--- src/rtl/mem_1r1w_fifo_ctrl_pkg.sv ---
// Shared sizing for the 1R1W-macro FIFO controller; DEPTH/WIDTH/MASK_GRAN must match the attached
// mem_1r1w_masked_32x64 macro.
package mem_fifo_pkg;
    localparam int DEPTH     = 32;
    localparam int WIDTH     = 64;
    localparam int MASK_GRAN = 8;
    localparam int MASK_W    = WIDTH / MASK_GRAN;
    localparam int ADDR_W    = $clog2(DEPTH);
    localparam int CNT_W     = $clog2(DEPTH + 3);

    typedef logic [WIDTH-1:0]  data_t;
    typedef logic [ADDR_W-1:0] addr_t;
    typedef logic [CNT_W-1:0]  cnt_t;
    typedef logic [MASK_W-1:0] mask_t;

    localparam mask_t            MASK_ALL = {MASK_W{1'b1}};
    localparam logic [ADDR_W:0]  MEM_FULL = (ADDR_W + 1)'(DEPTH);
endpackage

--- src/rtl/mem_1r1w_fifo_ctrl_if.sv ---
// Pipeline enqueue/dequeue handshakes plus the macro R0/W0 ports; master is the pipeline/macro
// side, slave is the controller.
interface mem_1r1w_fifo_ctrl_if;
    import mem_fifo_pkg::*;

    logic  in_valid;
    logic  in_ready;
    data_t in_data;
    logic  out_valid;
    logic  out_ready;
    data_t out_data;
    cnt_t  count;
    addr_t mem_R0_addr;
    logic  mem_R0_en;
    data_t mem_R0_data;
    addr_t mem_W0_addr;
    logic  mem_W0_en;
    data_t mem_W0_data;
    mask_t mem_W0_mask;

    modport master (
        output in_valid, in_data, out_ready, mem_R0_data,
        input  in_ready, out_valid, out_data, count,
        input  mem_R0_addr, mem_R0_en, mem_W0_addr, mem_W0_en, mem_W0_data, mem_W0_mask
    );

    modport slave (
        input  in_valid, in_data, out_ready, mem_R0_data,
        output in_ready, out_valid, out_data, count,
        output mem_R0_addr, mem_R0_en, mem_W0_addr, mem_W0_en, mem_W0_data, mem_W0_mask
    );
endinterface

--- src/rtl/mem_1r1w_fifo_ctrl_out_buf.sv ---
// 2-entry output FIFO absorbing the macro read latency; head visible combinationally, push lands
// at the clock edge. Caller guarantees no push when full.
module fifo_out_buf
    import mem_fifo_pkg::*;
(
    input  logic       clock,
    input  logic       reset,
    input  logic       flush,
    input  logic       push,
    input  logic       pop,
    input  data_t      data_in,
    output data_t      data_out,
    output logic [1:0] cnt
);
    data_t      ent_q [2];
    data_t      ent_d [2];
    logic       wr_q, wr_d;
    logic       rd_q, rd_d;
    logic [1:0] cnt_q, cnt_d;

    always_comb begin
        ent_d = ent_q;
        wr_d  = wr_q;
        rd_d  = rd_q;
        cnt_d = cnt_q + {1'b0, push} - {1'b0, pop};
        if (push) begin
            ent_d[wr_q] = data_in;
            wr_d        = ~wr_q;
        end
        if (pop) begin
            rd_d = ~rd_q;
        end
        if (flush) begin
            wr_d  = 1'b0;
            rd_d  = 1'b0;
            cnt_d = 2'd0;
        end
    end

    always_ff @(posedge clock) begin
        if (reset) begin
            wr_q  <= 1'b0;
            rd_q  <= 1'b0;
            cnt_q <= 2'd0;
        end else begin
            wr_q  <= wr_d;
            rd_q  <= rd_d;
            cnt_q <= cnt_d;
        end
    end

    // Payload needs no reset: cnt_q gates every use of it.
    always_ff @(posedge clock) begin
        ent_q <= ent_d;
    end

    assign data_out = ent_q[rd_q];
    assign cnt      = cnt_q;
endmodule

--- src/rtl/mem_1r1w_fifo_ctrl.sv ---
// FWFT FIFO over an external 1R1W macro, capacity DEPTH+2; enqueue-to-out_valid latency 3 cycles.
// in_ready drops when the macro holds DEPTH entries; 1 beat/cycle sustained both ways.
module mem_1r1w_fifo_ctrl
    import mem_fifo_pkg::*;
(
    input  logic                 clock,
    input  logic                 reset,
    input  logic                 flush,
    mem_1r1w_fifo_ctrl_if.slave  bus
);
    addr_t           wptr_q, wptr_d;
    addr_t           rptr_q, rptr_d;
    logic [ADDR_W:0] mem_cnt_q, mem_cnt_d;
    logic            inflight_q, inflight_d;
    cnt_t            count_q, count_d;
    logic [1:0]      buf_cnt;
    logic [2:0]      buf_occ;
    data_t           buf_head;
    logic            enq_fire;
    logic            deq_fire;
    logic            rd_issue;

    assign bus.in_ready = !reset && !flush && (mem_cnt_q < MEM_FULL);
    assign enq_fire     = bus.in_valid && bus.in_ready;
    assign bus.out_valid = (buf_cnt != 2'd0);
    assign deq_fire     = bus.out_valid && bus.out_ready;

    // Buffer slots still committed after this cycle's pop; issuing keeps that below 2 so the
    // returning read always has a slot. mem_cnt_q is registered, so a just-written entry is
    // never read in its write cycle.
    assign buf_occ  = {1'b0, buf_cnt} + {2'b00, inflight_q} - {2'b00, deq_fire};
    assign rd_issue = (mem_cnt_q != '0) && (buf_occ < 3'd2) && !flush && !reset;

    always_comb begin
        wptr_d     = wptr_q + ADDR_W'(enq_fire);
        rptr_d     = rptr_q + ADDR_W'(rd_issue);
        mem_cnt_d  = mem_cnt_q + (ADDR_W + 1)'(enq_fire) - (ADDR_W + 1)'(rd_issue);
        inflight_d = rd_issue;
        count_d    = count_q + CNT_W'(enq_fire) - CNT_W'(deq_fire);
        if (flush) begin
            wptr_d     = '0;
            rptr_d     = '0;
            mem_cnt_d  = '0;
            inflight_d = 1'b0;
            count_d    = '0;
        end
    end

    always_ff @(posedge clock) begin
        if (reset) begin
            wptr_q     <= '0;
            rptr_q     <= '0;
            mem_cnt_q  <= '0;
            inflight_q <= 1'b0;
            count_q    <= '0;
        end else begin
            wptr_q     <= wptr_d;
            rptr_q     <= rptr_d;
            mem_cnt_q  <= mem_cnt_d;
            inflight_q <= inflight_d;
            count_q    <= count_d;
        end
    end

    fifo_out_buf u_buf (
        .clock    (clock),
        .reset    (reset),
        .flush    (flush),
        .push     (inflight_q),
        .pop      (deq_fire),
        .data_in  (bus.mem_R0_data),
        .data_out (buf_head),
        .cnt      (buf_cnt)
    );

    assign bus.out_data    = buf_head;
    assign bus.count       = count_q;
    assign bus.mem_W0_en   = enq_fire;
    assign bus.mem_W0_addr = wptr_q;
    assign bus.mem_W0_data = bus.in_data;
    assign bus.mem_W0_mask = enq_fire ? MASK_ALL : '0;
    assign bus.mem_R0_en   = rd_issue;
    assign bus.mem_R0_addr = rptr_q;
endmodule

--- src/flat_wrapper.sv ---
// flat-port wrapper written by rule: the top's interface ports become plain ports
module mem_1r1w_fifo_ctrl_flat import mem_fifo_pkg::*;
  (clock, reset, flush, bus_in_valid, bus_in_data, bus_out_ready, bus_mem_R0_data, bus_in_ready, bus_out_valid, bus_out_data, bus_count, bus_mem_R0_addr, bus_mem_R0_en, bus_mem_W0_addr, bus_mem_W0_en, bus_mem_W0_data, bus_mem_W0_mask);
  mem_1r1w_fifo_ctrl_if bus_i ();
  input  logic clock;
  input  logic reset;
  input  logic flush;
  input wire logic [$bits(bus_i.in_valid)-1:0] bus_in_valid;
  input wire logic [$bits(bus_i.in_data)-1:0] bus_in_data;
  input wire logic [$bits(bus_i.out_ready)-1:0] bus_out_ready;
  input wire logic [$bits(bus_i.mem_R0_data)-1:0] bus_mem_R0_data;
  output wire logic [$bits(bus_i.in_ready)-1:0] bus_in_ready;
  output wire logic [$bits(bus_i.out_valid)-1:0] bus_out_valid;
  output wire logic [$bits(bus_i.out_data)-1:0] bus_out_data;
  output wire logic [$bits(bus_i.count)-1:0] bus_count;
  output wire logic [$bits(bus_i.mem_R0_addr)-1:0] bus_mem_R0_addr;
  output wire logic [$bits(bus_i.mem_R0_en)-1:0] bus_mem_R0_en;
  output wire logic [$bits(bus_i.mem_W0_addr)-1:0] bus_mem_W0_addr;
  output wire logic [$bits(bus_i.mem_W0_en)-1:0] bus_mem_W0_en;
  output wire logic [$bits(bus_i.mem_W0_data)-1:0] bus_mem_W0_data;
  output wire logic [$bits(bus_i.mem_W0_mask)-1:0] bus_mem_W0_mask;
  assign bus_i.in_valid = bus_in_valid;
  assign bus_i.in_data = bus_in_data;
  assign bus_i.out_ready = bus_out_ready;
  assign bus_i.mem_R0_data = bus_mem_R0_data;
  assign bus_in_ready = bus_i.in_ready;
  assign bus_out_valid = bus_i.out_valid;
  assign bus_out_data = bus_i.out_data;
  assign bus_count = bus_i.count;
  assign bus_mem_R0_addr = bus_i.mem_R0_addr;
  assign bus_mem_R0_en = bus_i.mem_R0_en;
  assign bus_mem_W0_addr = bus_i.mem_W0_addr;
  assign bus_mem_W0_en = bus_i.mem_W0_en;
  assign bus_mem_W0_data = bus_i.mem_W0_data;
  assign bus_mem_W0_mask = bus_i.mem_W0_mask;
  mem_1r1w_fifo_ctrl u_core (.clock(clock), .reset(reset), .flush(flush), .bus(bus_i));
endmodule
--- config.mk ---
export PLATFORM = asap7
export DESIGN_NAME = mem_1r1w_fifo_ctrl_flat
export DESIGN_NICKNAME = d
export VERILOG_FILES = /design/src/rtl/mem_1r1w_fifo_ctrl_pkg.sv /design/src/rtl/mem_1r1w_fifo_ctrl_if.sv /design/src/rtl/mem_1r1w_fifo_ctrl_out_buf.sv /design/src/rtl/mem_1r1w_fifo_ctrl.sv /design/src/flat_wrapper.sv
export SDC_FILE = /design/constraint.sdc
export NUM_CORES = 1
export LEC_CHECK = 0
export ABC_AREA = 1
export BUFFER_PORTS_ARGS = -buffer_cell BUFx2_ASAP7_75t_R
export CORE_MARGIN = 1
export CORE_UTILIZATION = 50
export CORNER = BC
export CTS_BUF_LIST = BUFx4_ASAP7_75t_R BUFx8_ASAP7_75t_R BUFx16f_ASAP7_75t_R
export CTS_CLUSTER_SIZE = 40
export DETAILED_ROUTE_END_ITERATION = 12
export PLACE_DENSITY_LB_ADDON = 0.3
export SETUP_SLACK_MARGIN = 40.0
export SLEW_MARGIN = 20
export SYNTH_ARGS = -nofsm -noshare
export SYNTH_HDL_FRONTEND = slang
export SYNTH_SLANG_ARGS = --single-unit
--- constraint.sdc ---
# times in ps, capacitances in fF
create_clock -name clock -period 680 [get_ports clock]
set_clock_uncertainty 10 [all_clocks]
set_input_delay 102 -clock clock [delete_from_list [all_inputs] [get_ports clock]]
set_output_delay 102 -clock clock [all_outputs]
set_load 5 [all_outputs]
--- asap7_excerpts/config.mk ---
# Some lines of asap7/config.mk
# The design's config.mk overrides what is set with ?=.
export DONT_USE_CELLS          = *x1p*_ASAP7* *xp*_ASAP7*
export DONT_USE_CELLS          += SDF* ICG*
export MIN_ROUTING_LAYER       ?= M2
export MIN_CLK_ROUTING_LAYER   ?= M4
export MAX_ROUTING_LAYER       ?= M7
--- asap7_excerpts/tech.lef ---
# Some lines of asap7/lef/asap7_tech_1x_201209.lef
LAYER M1
  TYPE ROUTING ;
  DIRECTION VERTICAL ;
  PITCH 0.036 ;
  WIDTH 0.018 ;
END M1
LAYER M2
  TYPE ROUTING ;
  DIRECTION HORIZONTAL ;
  WIDTH 0.018 ;
  PITCH 0.045 0.036 ;
END M2
LAYER M3
  TYPE ROUTING ;
  DIRECTION VERTICAL ;
  PITCH 0.036 ;
  WIDTH 0.018 ;
END M3
LAYER M4
  TYPE ROUTING ;
  DIRECTION HORIZONTAL ;
  PITCH 0.048 ;
  WIDTH 0.024 ;
END M4
LAYER M5
  TYPE ROUTING ;
  DIRECTION VERTICAL ;
  PITCH 0.048 ;
  WIDTH 0.024 ;
END M5
LAYER M6
  TYPE ROUTING ;
  DIRECTION HORIZONTAL ;
  PITCH 0.064 ;
  WIDTH 0.032 ;
END M6
LAYER M7
  TYPE ROUTING ;
  DIRECTION VERTICAL ;
  PITCH 0.064 ;
  WIDTH 0.032 ;
  TYPE ROUTING ;
  DIRECTION VERTICAL ;
END M7
# Some lines of asap7/lef/asap7sc7p5t_28_R_1x_220121a.lef
SITE asap7sc7p5t
  CLASS CORE ;
  SIZE 0.054 BY 0.270 ;
END asap7sc7p5t
--- asap7_excerpts/setRC.tcl ---
# Some lines of asap7/setRC.tcl
# kohm/um and fF/um, for estimates until the routed wires are extracted.
set_layer_rc -layer M2 -resistance 4.62311E-02 -capacitance 1.84542E-01
set_layer_rc -layer M3 -resistance 3.63251E-02 -capacitance 1.53955E-01
set_layer_rc -layer M4 -resistance 2.03083E-02 -capacitance 1.89434E-01
set_layer_rc -layer M5 -resistance 1.93005E-02 -capacitance 1.71593E-01
set_layer_rc -layer M6 -resistance 1.18619E-02 -capacitance 1.76146E-01
set_layer_rc -layer M7 -resistance 1.25311E-02 -capacitance 1.47030E-01
set_wire_rc -signal -resistance 3.23151E-02 -capacitance 1.73323E-01
set_wire_rc -clock -resistance 5.13971E-02 -capacitance 1.44549E-01
--- asap7_excerpts/cells.lib ---
/* An excerpt, not the whole library; the values are those that the flow read. Cells: for some kinds
   of gate, the type with the most total area after synthesis of run 1. It also covers part of the
   worst setup path after synthesis of run 1. Delay tables are given for some arcs of that path, cut
   to the rows and columns near its slews and loads. Of an arc's conditions, only those that set its
   delay on the path are kept. Units and nominal conditions, the same in each file, are given once.
   Other cells, attributes and tables are omitted. */
/* asap7/lib/NLDM/asap7sc7p5t_AO_RVT_FF_nldm_211120.lib.gz */
library (asap7sc7p5t_AO_RVT_FF_nldm_211120) {
  delay_model : table_lookup;
  capacitive_load_unit (1,ff);
  leakage_power_unit : "1pW";
  time_unit : "1ps";
  voltage_unit : "1V";
  nom_temperature : 0;
  nom_voltage : 0.77;
  operating_conditions (PVT_0P77V_0C) {
    process : 1;
    temperature : 0;
    voltage : 0.77;
  }
  lu_table_template (delay_template_7x7_x1) {
    variable_1 : input_net_transition;
    variable_2 : total_output_net_capacitance;
  }
  cell (AO21x1_ASAP7_75t_R) {
    area : 0.08748;
    leakage_power () {
      value : 82.0151;
    }
    pin (Y) {
      direction : output;
      function : "(A1 * A2) + (B)";
    }
    pin (A1) {
      direction : input;
      capacitance : 0.620008;
    }
    pin (A2) {
      direction : input;
      capacitance : 0.634173;
    }
    pin (B) {
      direction : input;
      capacitance : 0.634463;
    }
  }
  cell (AOI21x1_ASAP7_75t_R) {
    area : 0.11664;
    pin (Y) {
      direction : output;
      function : "(!A1 * !B) + (!A2 * !B)";
      timing () {
        related_pin : "B";
        timing_sense : negative_unate;
        timing_type : combinational;
        when : "(A1 * !A2)";
        cell_rise (delay_template_7x7_x1) {
          index_1 ("5, 10, 20, 40");
          index_2 ("0.72, 1.44, 2.88");
          values ( \
            "7.57425, 9.47029, 13.229", \
            "9.04459, 10.9626, 14.6989", \
            "11.4443, 13.8547, 17.8818", \
            "14.6526, 17.8209, 23.0963" \
          );
        }
      }
    }
    pin (A1) {
      direction : input;
      capacitance : 1.23979;
    }
    pin (A2) {
      direction : input;
      capacitance : 1.08977;
    }
    pin (B) {
      direction : input;
      capacitance : 1.24162;
    }
  }
}
/* asap7/lib/NLDM/asap7sc7p5t_INVBUF_RVT_FF_nldm_220122.lib.gz */
library (asap7sc7p5t_INVBUF_RVT_FF_nldm_211120) {
  cell (BUFx2_ASAP7_75t_R) {
    area : 0.0729;
    leakage_power () {
      value : 86.9786;
    }
    pin (Y) {
      direction : output;
      function : "A";
    }
    pin (A) {
      direction : input;
      capacitance : 0.577042;
    }
  }
}
/* asap7/lib/NLDM/asap7sc7p5t_OA_RVT_FF_nldm_211120.lib.gz */
library (asap7sc7p5t_OA_RVT_FF_nldm_211120) {
  lu_table_template (delay_template_7x7_x1) {
    variable_1 : input_net_transition;
    variable_2 : total_output_net_capacitance;
  }
  cell (OA21x2_ASAP7_75t_R) {
    area : 0.10206;
    pin (Y) {
      direction : output;
      function : "(A1 * B) + (A2 * B)";
      timing () {
        related_pin : "B";
        timing_sense : positive_unate;
        timing_type : combinational;
        when : "(A1 * !A2)";
        cell_rise (delay_template_7x7_x1) {
          index_1 ("5, 10, 20");
          index_2 ("1.44, 2.88");
          values ( \
            "16.2206, 18.7715", \
            "17.1387, 19.688", \
            "18.9316, 21.4773" \
          );
        }
      }
    }
    pin (A1) {
      direction : input;
      capacitance : 0.618357;
    }
    pin (A2) {
      direction : input;
      capacitance : 0.64849;
    }
    pin (B) {
      direction : input;
      capacitance : 0.636321;
    }
  }
}
/* asap7/lib/NLDM/asap7sc7p5t_SIMPLE_RVT_FF_nldm_211120.lib.gz */
library (asap7sc7p5t_SIMPLE_RVT_FF_nldm_250407) {
  lu_table_template (delay_template_7x7) {
    variable_1 : input_net_transition;
    variable_2 : total_output_net_capacitance;
  }
  cell (AND2x2_ASAP7_75t_R) {
    area : 0.08748;
    pin (Y) {
      direction : output;
      function : "(A * B)";
      timing () {
        related_pin : "B";
        timing_sense : positive_unate;
        timing_type : combinational;
        cell_rise (delay_template_7x7) {
          index_1 ("5, 10");
          index_2 ("1.44, 2.88, 5.76");
          values ( \
            "14.5526, 17.064, 21.3821", \
            "16.0074, 18.5079, 22.8394" \
          );
        }
      }
    }
    pin (A) {
      direction : input;
      capacitance : 0.565527;
    }
    pin (B) {
      direction : input;
      capacitance : 0.577011;
    }
  }
  cell (AND3x1_ASAP7_75t_R) {
    area : 0.08748;
    cell_leakage_power : 64.4823;
    leakage_power () {
      value : 64.4823;
    }
    pin (Y) {
      direction : output;
      function : "(A * B * C)";
    }
    pin (A) {
      direction : input;
      capacitance : 0.653322;
    }
    pin (B) {
      direction : input;
      capacitance : 0.612447;
    }
    pin (C) {
      direction : input;
      capacitance : 0.645417;
    }
  }
  cell (NOR2x1_ASAP7_75t_R) {
    area : 0.08748;
    cell_leakage_power : 45.8729;
    leakage_power () {
      value : 45.8729;
    }
    pin (Y) {
      direction : output;
      function : "(!A * !B)";
      timing () {
        related_pin : "B";
        timing_sense : negative_unate;
        timing_type : combinational;
        cell_fall (delay_template_7x7) {
          index_1 ("10, 20, 40");
          index_2 ("0.72, 1.44, 2.88, 5.76");
          values ( \
            "7.09374, 9.07232, 12.5792, 19.3799", \
            "8.81029, 11.4265, 15.6103, 22.5113", \
            "11.1162, 14.5169, 20.0074, 28.5541" \
          );
        }
      }
    }
    pin (A) {
      direction : input;
      capacitance : 1.08944;
    }
    pin (B) {
      direction : input;
      capacitance : 1.10419;
    }
  }
}
/* asap7/lib/NLDM/asap7sc7p5t_SEQ_RVT_FF_nldm_220123.lib */
library (asap7sc7p5t_SEQ_RVT_FF_nldm_220123) {
  cell (DFFHQNx1_ASAP7_75t_R) {
    area : 0.2916;
    leakage_power () {
      value : 150.698;
    }
    pin (QN) {
      direction : output;
      function : "IQN";
    }
    pin (CLK) {
      direction : input;
      capacitance : 0.52201;
    }
    pin (D) {
      direction : input;
      capacitance : 0.62135;
    }
    ff (IQN,IQNN) {
      clocked_on : "CLK";
      next_state : "!D";
    }
  }
}
======== Cells and area after synthesis of run 1, for the excerpt's cell types ========
cells by type
  library cell      number  area of all instances (um^2)
  DFFHQNx1          155     45.198
  AO21x1            196     17.146
  NOR2x1            145     12.685
  BUFx2             123     8.967
  AND3x1            74      6.474
  OA21x2            9       0.919
  AOI21x1           7       0.816
  AND2x2            8       0.700
  other types (17)  155     11.635
  total             872     104.539

======== Cell delays on the worst setup path before layout of run 1 ========
OpenSTA, ideal clock, no wires.
start of the path
  kind .................................... input to register
  arrival at the input port ............... 102.0 ps
arcs
  library cell  arc     edges       input transition (ps)  fanout  output load (fF)  cell delay (ps)
  AND2x2        B->Y    rise->rise  0.0                    4       3.84              17.0
  XOR2x2        A->Y    rise->rise  16.0                   2       2.18              27.9
  NOR2x1        B->Y    rise->fall  11.3                   2       2.73              12.6
  FAx1          A->CON  fall->rise  21.8                   1       1.08              20.1
  NAND2x1       A->Y    rise->fall  29.8                   2       2.48              13.1
  AOI21x1       B->Y    fall->rise  17.9                   1       1.33              12.9
  BUFx6f        A->Y    rise->rise  15.8                   8       14.28             20.1
  NAND2x2       B->Y    rise->fall  17.9                   3       5.58              13.2
  INVx2         A->Y    fall->rise  19.6                   2       1.72              8.8
  NOR2x1        B->Y    rise->fall  10.3                   2       2.83              12.6
  NOR2x2        B->Y    fall->rise  19.1                   2       3.29              12.5
  FAx1          B->CON  rise->fall  17.5                   2       1.62              19.5
  OR2x2         A->Y    fall->fall  28.4                   2       1.27              21.2
  OA21x2        A1->Y   fall->fall  8.0                    2       1.74              18.1
  AOI21x1       A2->Y   fall->rise  8.8                    1       0.64              8.3
  OA21x2        B->Y    rise->rise  15.4                   1       0.62              16.7
at the end point
  arrival time ............................ 356.6 ps
  data required time ...................... 655.0 ps
  slack ................................... 298.4 ps

==> results of run 1 <==
path summary, 6_finish.rpt:
path | end | slack, ps | cells after the start
setup / recovery | bus_out_data[22] | 242 | 4
hold / removal | u_core.u_buf.ent_q[8] | 27 | 2
setup reg to reg | u_core.mem_cnt_q[4] | 313 | 16
hold reg to reg | u_core.bus.count[5] | 34 | 2
through the flow:
step | hold WS [ps] | util (%) | setup slack [ps] | area (sq um) | std cells
detailed placement | 34.3 | 53.6 | 259 | 111 | 1018
global placement | 33.7 | 53.6 | 262 | 111 | 1018
global route | 23.9 | 57.5 | 237 | 119 | 1050
CTS | 25.9 | 57.5 | 249 | 119 | 1050
finish | 26.8 | 57.5 | 242 | 119 | 1050
floorplan | 32.7 | - | 298 | 105 | 872
report_power, final:
group / switching (mW) / total [mW] / internal [mW] / leakage [nW]
clock: 0.171 / 0.465 / 0.294 / 7.44
sequential: 0.0264 / 0.511 / 0.485 / 25.2
combinational: 0.236 / 0.413 / 0.177 / 40.5
cell usage after synthesis (all sizes together):
cell	instances
AND2	10
AND3	75
AO21	196
AO32	1
AOI21	7
AOI211	1
BUF	125
DFFHQN	155
FA	4
INV	96
NAND2	24
NAND3	2
NOR2	152
NOR3	1
OA21	9
OAI21	4
OR2	3
XNOR2	1
XOR2	6
cells by family (layout without fill, tap and decap cells):
family | after synthesis | in the layout
AND/OR/NAND/NOR | 267 | 267
buffers and inverters | 221 | 293
flip-flops | 155 | 155
XOR/XNOR | 7 | 7
AO/OA/AOI/OAI | 218 | 218
adder cells (fa/ha/maj) | 4 | 4
per-layer routing:
layer / up-vias / wire, um / global-route usage [%]
M3: 356 / 862 / 17.1
M2: 3599 / 734 / 18.9
M5: 44 / 92 / 2.78
M7: - / 0 / 0
M1: 2815 / - / -
M4: 173 / 204 / 3.78
M6: 0 / 7 / 0.544
critical path, stage by stage (launching register included):
cell,delay [ps]
DFFHQNx3,121
BUFx6f,44
NOR2x1,17
AO21x1,20
BUFx2,21
sequential cells by signal, summed over array words and instances (netlist names):
name                    flops
u_core.bus.mem_W0_addr      5
u_core.u_buf.wr_q           1
u_core.bus.count            6
u_core.u_buf.rd_q           1
u_core.inflight_q           1
u_core.u_buf.ent_q        128
u_core.bus.mem_R0_addr      5
u_core.mem_cnt_q            6
u_core.u_buf.cnt            2
cell usage in the layout, fill, tap and decap left out, types with 2 or more instances in the layout:
cell	count
AO21x1	196
BUFx3	4
NOR2x2	8
NAND2x2	4
AOI21x1	7
DFFHQNx1	154
XOR2x2	6
AND2x4	2
OR2x2	3
NOR2x1	144
NAND2x1	20
AND3x1	74
INVx3	2
FAx1	4
NAND3x1	2
BUFx8	2
INVx5	4
INVx1	95
BUFx2	160
OAI21x1	4
AND2x2	8
BUFx16f	19
OA21x2	9
cell type report:
| class | count | area (sq um) |
|---|---|---|
| inverters | 96 | 4.21 |
| clock inverters | 10 | 1.49 |
| fillers | 1146 | 87.6 |
| multi-input cells | 496 | 46.0 |
| clock buffers | 22 | 6.55 |
| well taps | 106 | 3.09 |
| repair buffers | 165 | 12.2 |
| flip-flops and latches | 155 | 45.2 |
==> results.yml, run 1 <==
status:
  status: "completed"
placement:
  place_congestion: 0.526
  dp_hpwl_um: 1230
  io_buffers: 160
timing:
  relSlewSlack_pct: 30.8
  finalSetupTns_ps: 0
  period_needed_ps: 438
  worst_pin_slew_ps: 221
  setup_violations: 0
  rsz0062_at_grt: "false"
  max_freq_mhz: 2280
  hold_viol_final: 0
  drv_slew: 0
  finalCritPeriodShare_pct: 64.4
power:
  irDropWorstVdd_mv: 2.91
  finalPower_mw: 1.39
  p_leak_nw: 73.1
  p_per_area_mw_per_mm2: 11700
setup_path:
  path_class: "flip-flop to output port"
  r2r-start: "u_core.u_buf.cnt[0]"
  startpoint_type: "flip-flop"
  cp.arrival_ps: 326
  critPathMaxFanout: 85
  crit_start: "u_core.u_buf.rd_q"
  worstPathRequired_ps: 568
  end_kind: "output port"
floorplan:
  die_w_um: 16.5
  core_sq_um: 206
  start_util_pct: 50.7
  rows: 53
  die-height_um: 16.5
  io_pins: 289
  die_area_sq_um: 271
cts:
  postCtsSetupBuffers: 0
  cts_hold_buf: 0
  cts_resized: 0
  clk_latency_ps: 79
  clk_pin_slew_ps: 13
  htree_levels: 4
  cts_tree: "built"
  clock_sinks: 155
  clockBufferDepth: 2
  cts_buffers: 17
  root_buffer: "BUFx4"
logic_synthesis:
  yosys_register_bits: 155
  synth_xor_xnor_area_share_pct: 1.07
  synth_top_area_share_pct: 43.2
  netlist_instances: 872
  synthSimpleGateAreaFrac_pct: 23.2
  yosys-top-cells-area: "DFFHQNx1, AO21x1, NOR2x1"
  ys_seq_area_share_pct: 43.2
  synth_compound_area_share_pct: 18.8
  yosysTopAreaCell: "DFFHQNx1"
  synth_fa_ha_area_share_pct: 0.781
  yosysWarningCount: 1
  syn_avg_cell_area_sq_um: 0.120
  synth_comb_area_leader: "simple AND/OR/NAND/NOR gates"
  syn_nets: 1009
  ys_types: 25
  synth_area_sq_um: 105
layout:
  nets: 1068
  antennaDiodeCount: 0
  drive_gt1_share_pct: 25.5
  synthToLayoutAreaGrowth_pct: 13.6
routing:
  vias_per_cell: 6.65
  wirelength_um: 1900
  ant_nets: 0
  route.vias.total: 6987
  first_pass_iters: 3
  drcViolationCount: 0
  drt-initial-drc-count: 166
  wl_per_cell_um: 1.81
global_routing:
  grt_max_degree: 86
  grt_overflow: 0
  grt_use_total_pct: 8.73
  grt_pass1_vias: 6792
  grt_pass1_wl_um: 3090
run:
  cap_violations: 0
hold_path:
  hold_path_class: "input pin to flip-flop"
  min_from: "bus_mem_R0_data[8]"
No activity file was read; power rests on OpenSTA's default activity.
==> inputs of run 2 (changes only) <==
--- a/config.mk
+++ b/config.mk
@@ -8,7 +8,7 @@
 export ABC_AREA = 1
 export BUFFER_PORTS_ARGS = -buffer_cell BUFx2_ASAP7_75t_R
 export CORE_MARGIN = 1
-export CORE_UTILIZATION = 50
+export CORE_UTILIZATION = 47
 export CORNER = BC
 export CTS_BUF_LIST = BUFx4_ASAP7_75t_R BUFx8_ASAP7_75t_R BUFx16f_ASAP7_75t_R
 export CTS_CLUSTER_SIZE = 40
==> constraint.sdc (replaced) <==
# times in ps, capacitances in fF
create_clock -name clock -period 380 [get_ports clock]
set_clock_uncertainty 10 [all_clocks]
set_input_delay 57 -clock clock [delete_from_list [all_inputs] [get_ports clock]]
set_output_delay 57 -clock clock [all_outputs]
set_load 5 [all_outputs]
==> results.yml, run 2 (synthesis gave the netlist of run 1 again) <==
cts:
  htree_levels: 4
  root_buffer: "BUFx4"
  clock_sinks: 155
  clockBufferDepth: 2
  cts_buffers: 17
  clk_latency_ps: 79
  clk_pin_slew_ps: 14
  cts_tree: "built"
layout:
  synthToLayoutAreaGrowth_pct: 24.9
  fill_cells: 1154
  nets: 1216
  antennaDiodeCount: 0
  largest_reg_flops: 128
  top_register: "u_core.u_buf.ent_q"
  drive_gt1_share_pct: 36.0
  layout_commonest_cell: "BUFx2"
  mostFrequentLayoutCells: "BUFx2, AO21x1, DFFHQNx1"
routing:
  wirelength_um: 2060
  dr_wl_m3_um: 945
  wl_m2_um: 797
  vias_per_cell: 6.30
  drcViolationCount: 0
  route.vias.total: 7556
  wl_per_cell_um: 1.72
  first_pass_iters: 4
  drt-initial-drc-count: 152
  ant_nets: 0
  m4WireLength_um: 233
power:
  p_per_area_mw_per_mm2: 19400
  p_leak_nw: 81.9
  finalPower_mw: 2.53
  irDropWorstVdd_mv: 5.89
timing:
  finalCritPeriodShare_pct: 86.8
  rsz0062_at_grt: "false"
  drv_slew: 0
  hold_viol_final: 0
  worst_pin_slew_ps: 169
  period_needed_ps: 330
  max_freq_mhz: 3030
  hold_ws_ps: 2.59
  relSlewSlack_pct: 47.2
  setup_violations: 0
  finalSetupTns_ps: 0
global_routing:
  grt_max_degree: 64
  grt_pass1_vias: 7339
  grt_pass1_wl_um: 3320
  grt_overflow: 0
  grt_use_total_pct: 8.80
setup_path:
  cp.arrival_ps: 263
  end_kind: "output port"
  critPathMaxFanout: 4
  worstPathRequired_ps: 313
  startpoint_type: "flip-flop"
  path_class: "flip-flop to output port"
placement:
  place_congestion: 0.538
  io_buffers: 160
  dp_hpwl_um: 1320
floorplan:
  io_pins: 289
  die_area_sq_um: 286
  die-height_um: 16.9
  rows: 54
  core_sq_um: 217
  die_w_um: 16.9
  start_util_pct: 48.3
status:
  status: "completed"
run:
  cap_violations: 0
hold_path:
  hold_path_class: "input pin to flip-flop"
run 2: timing repair:
| action | in CTS | in global routing |
|---|---|---|
| hold buffers | 128 | 0 |
| hold endpoints to repair | 128 | 0 |
| resized for setup | 1 | 1 |
| pin swaps | 0 | 6 |
| setup buffers | 2 | 8 |
| setup endpoints to repair | 1 | 3 |
run 2: final timing paths:
check / from / end / slack (ps) / cells after the start
setup / recovery: u_core.u_buf.cnt[0] / bus_mem_R0_en / 50 / 8
hold / removal: bus_mem_R0_data[12] / u_core.u_buf.ent_q[76] / 3 / 4
setup reg to reg: u_core.u_buf.cnt[0] / u_core.mem_cnt_q[4] / 51 / 17
hold reg to reg: u_core.bus.count[5] / u_core.bus.count[5] / 34 / 2
run 2: metrics by stage:
step	worst slack [ps]	utilization (%)	std cells	instance area [sq um]
floorplan	37.1	-	872	105
global placement	38.0	51.7	1030	112
detailed placement	34.1	51.7	1030	112
CTS	43.5	59.9	1192	130
global route	40.0	60.3	1200	131
finish	50.2	60.3	1200	131
run 2: cell type report:
class	instances	area (sq um)	area share [%]
sequential	155	45.2	34.7
clock buffer	21	6.37	4.88
clock inverter	11	1.91	1.46
tap	108	3.15	2.41
timing repair buffer	313	23.4	18.0
multi-input combinational	496	46.2	35.4
inverter	96	4.21	3.23
run 2: layer usage:
metal  global-route usage [%]  share of wire (%)
M2                       19.6                 39
M3                       16.8                 46
M4                       3.82                 11
M5                       2.67                4.0
M6                      0.376               0.19
M7                          0                  0
run 2: report_power, final:
| part | leakage, nW | internal [mW] | switching (mW) | total (mW) |
|---|---|---|---|---|
| clock network | 7.51 | 0.519 | 0.320 | 0.839 |
| registers | 25.2 | 0.868 | 0.0470 | 0.915 |
| logic | 49.2 | 0.343 | 0.436 | 0.779 |
| total | 81.9 | 1.73 | 0.803 | 2.53 |
run 2: worst max-delay path, stage by stage (launching register included):
cell and delay [ps]:
DFFHQNx2 46, NAND2x2 13, AND2x4 17, XOR2x2 29, NOR2x2 10, FAx1 18
NAND2x1 13, AOI21x1 14, BUFx2 22
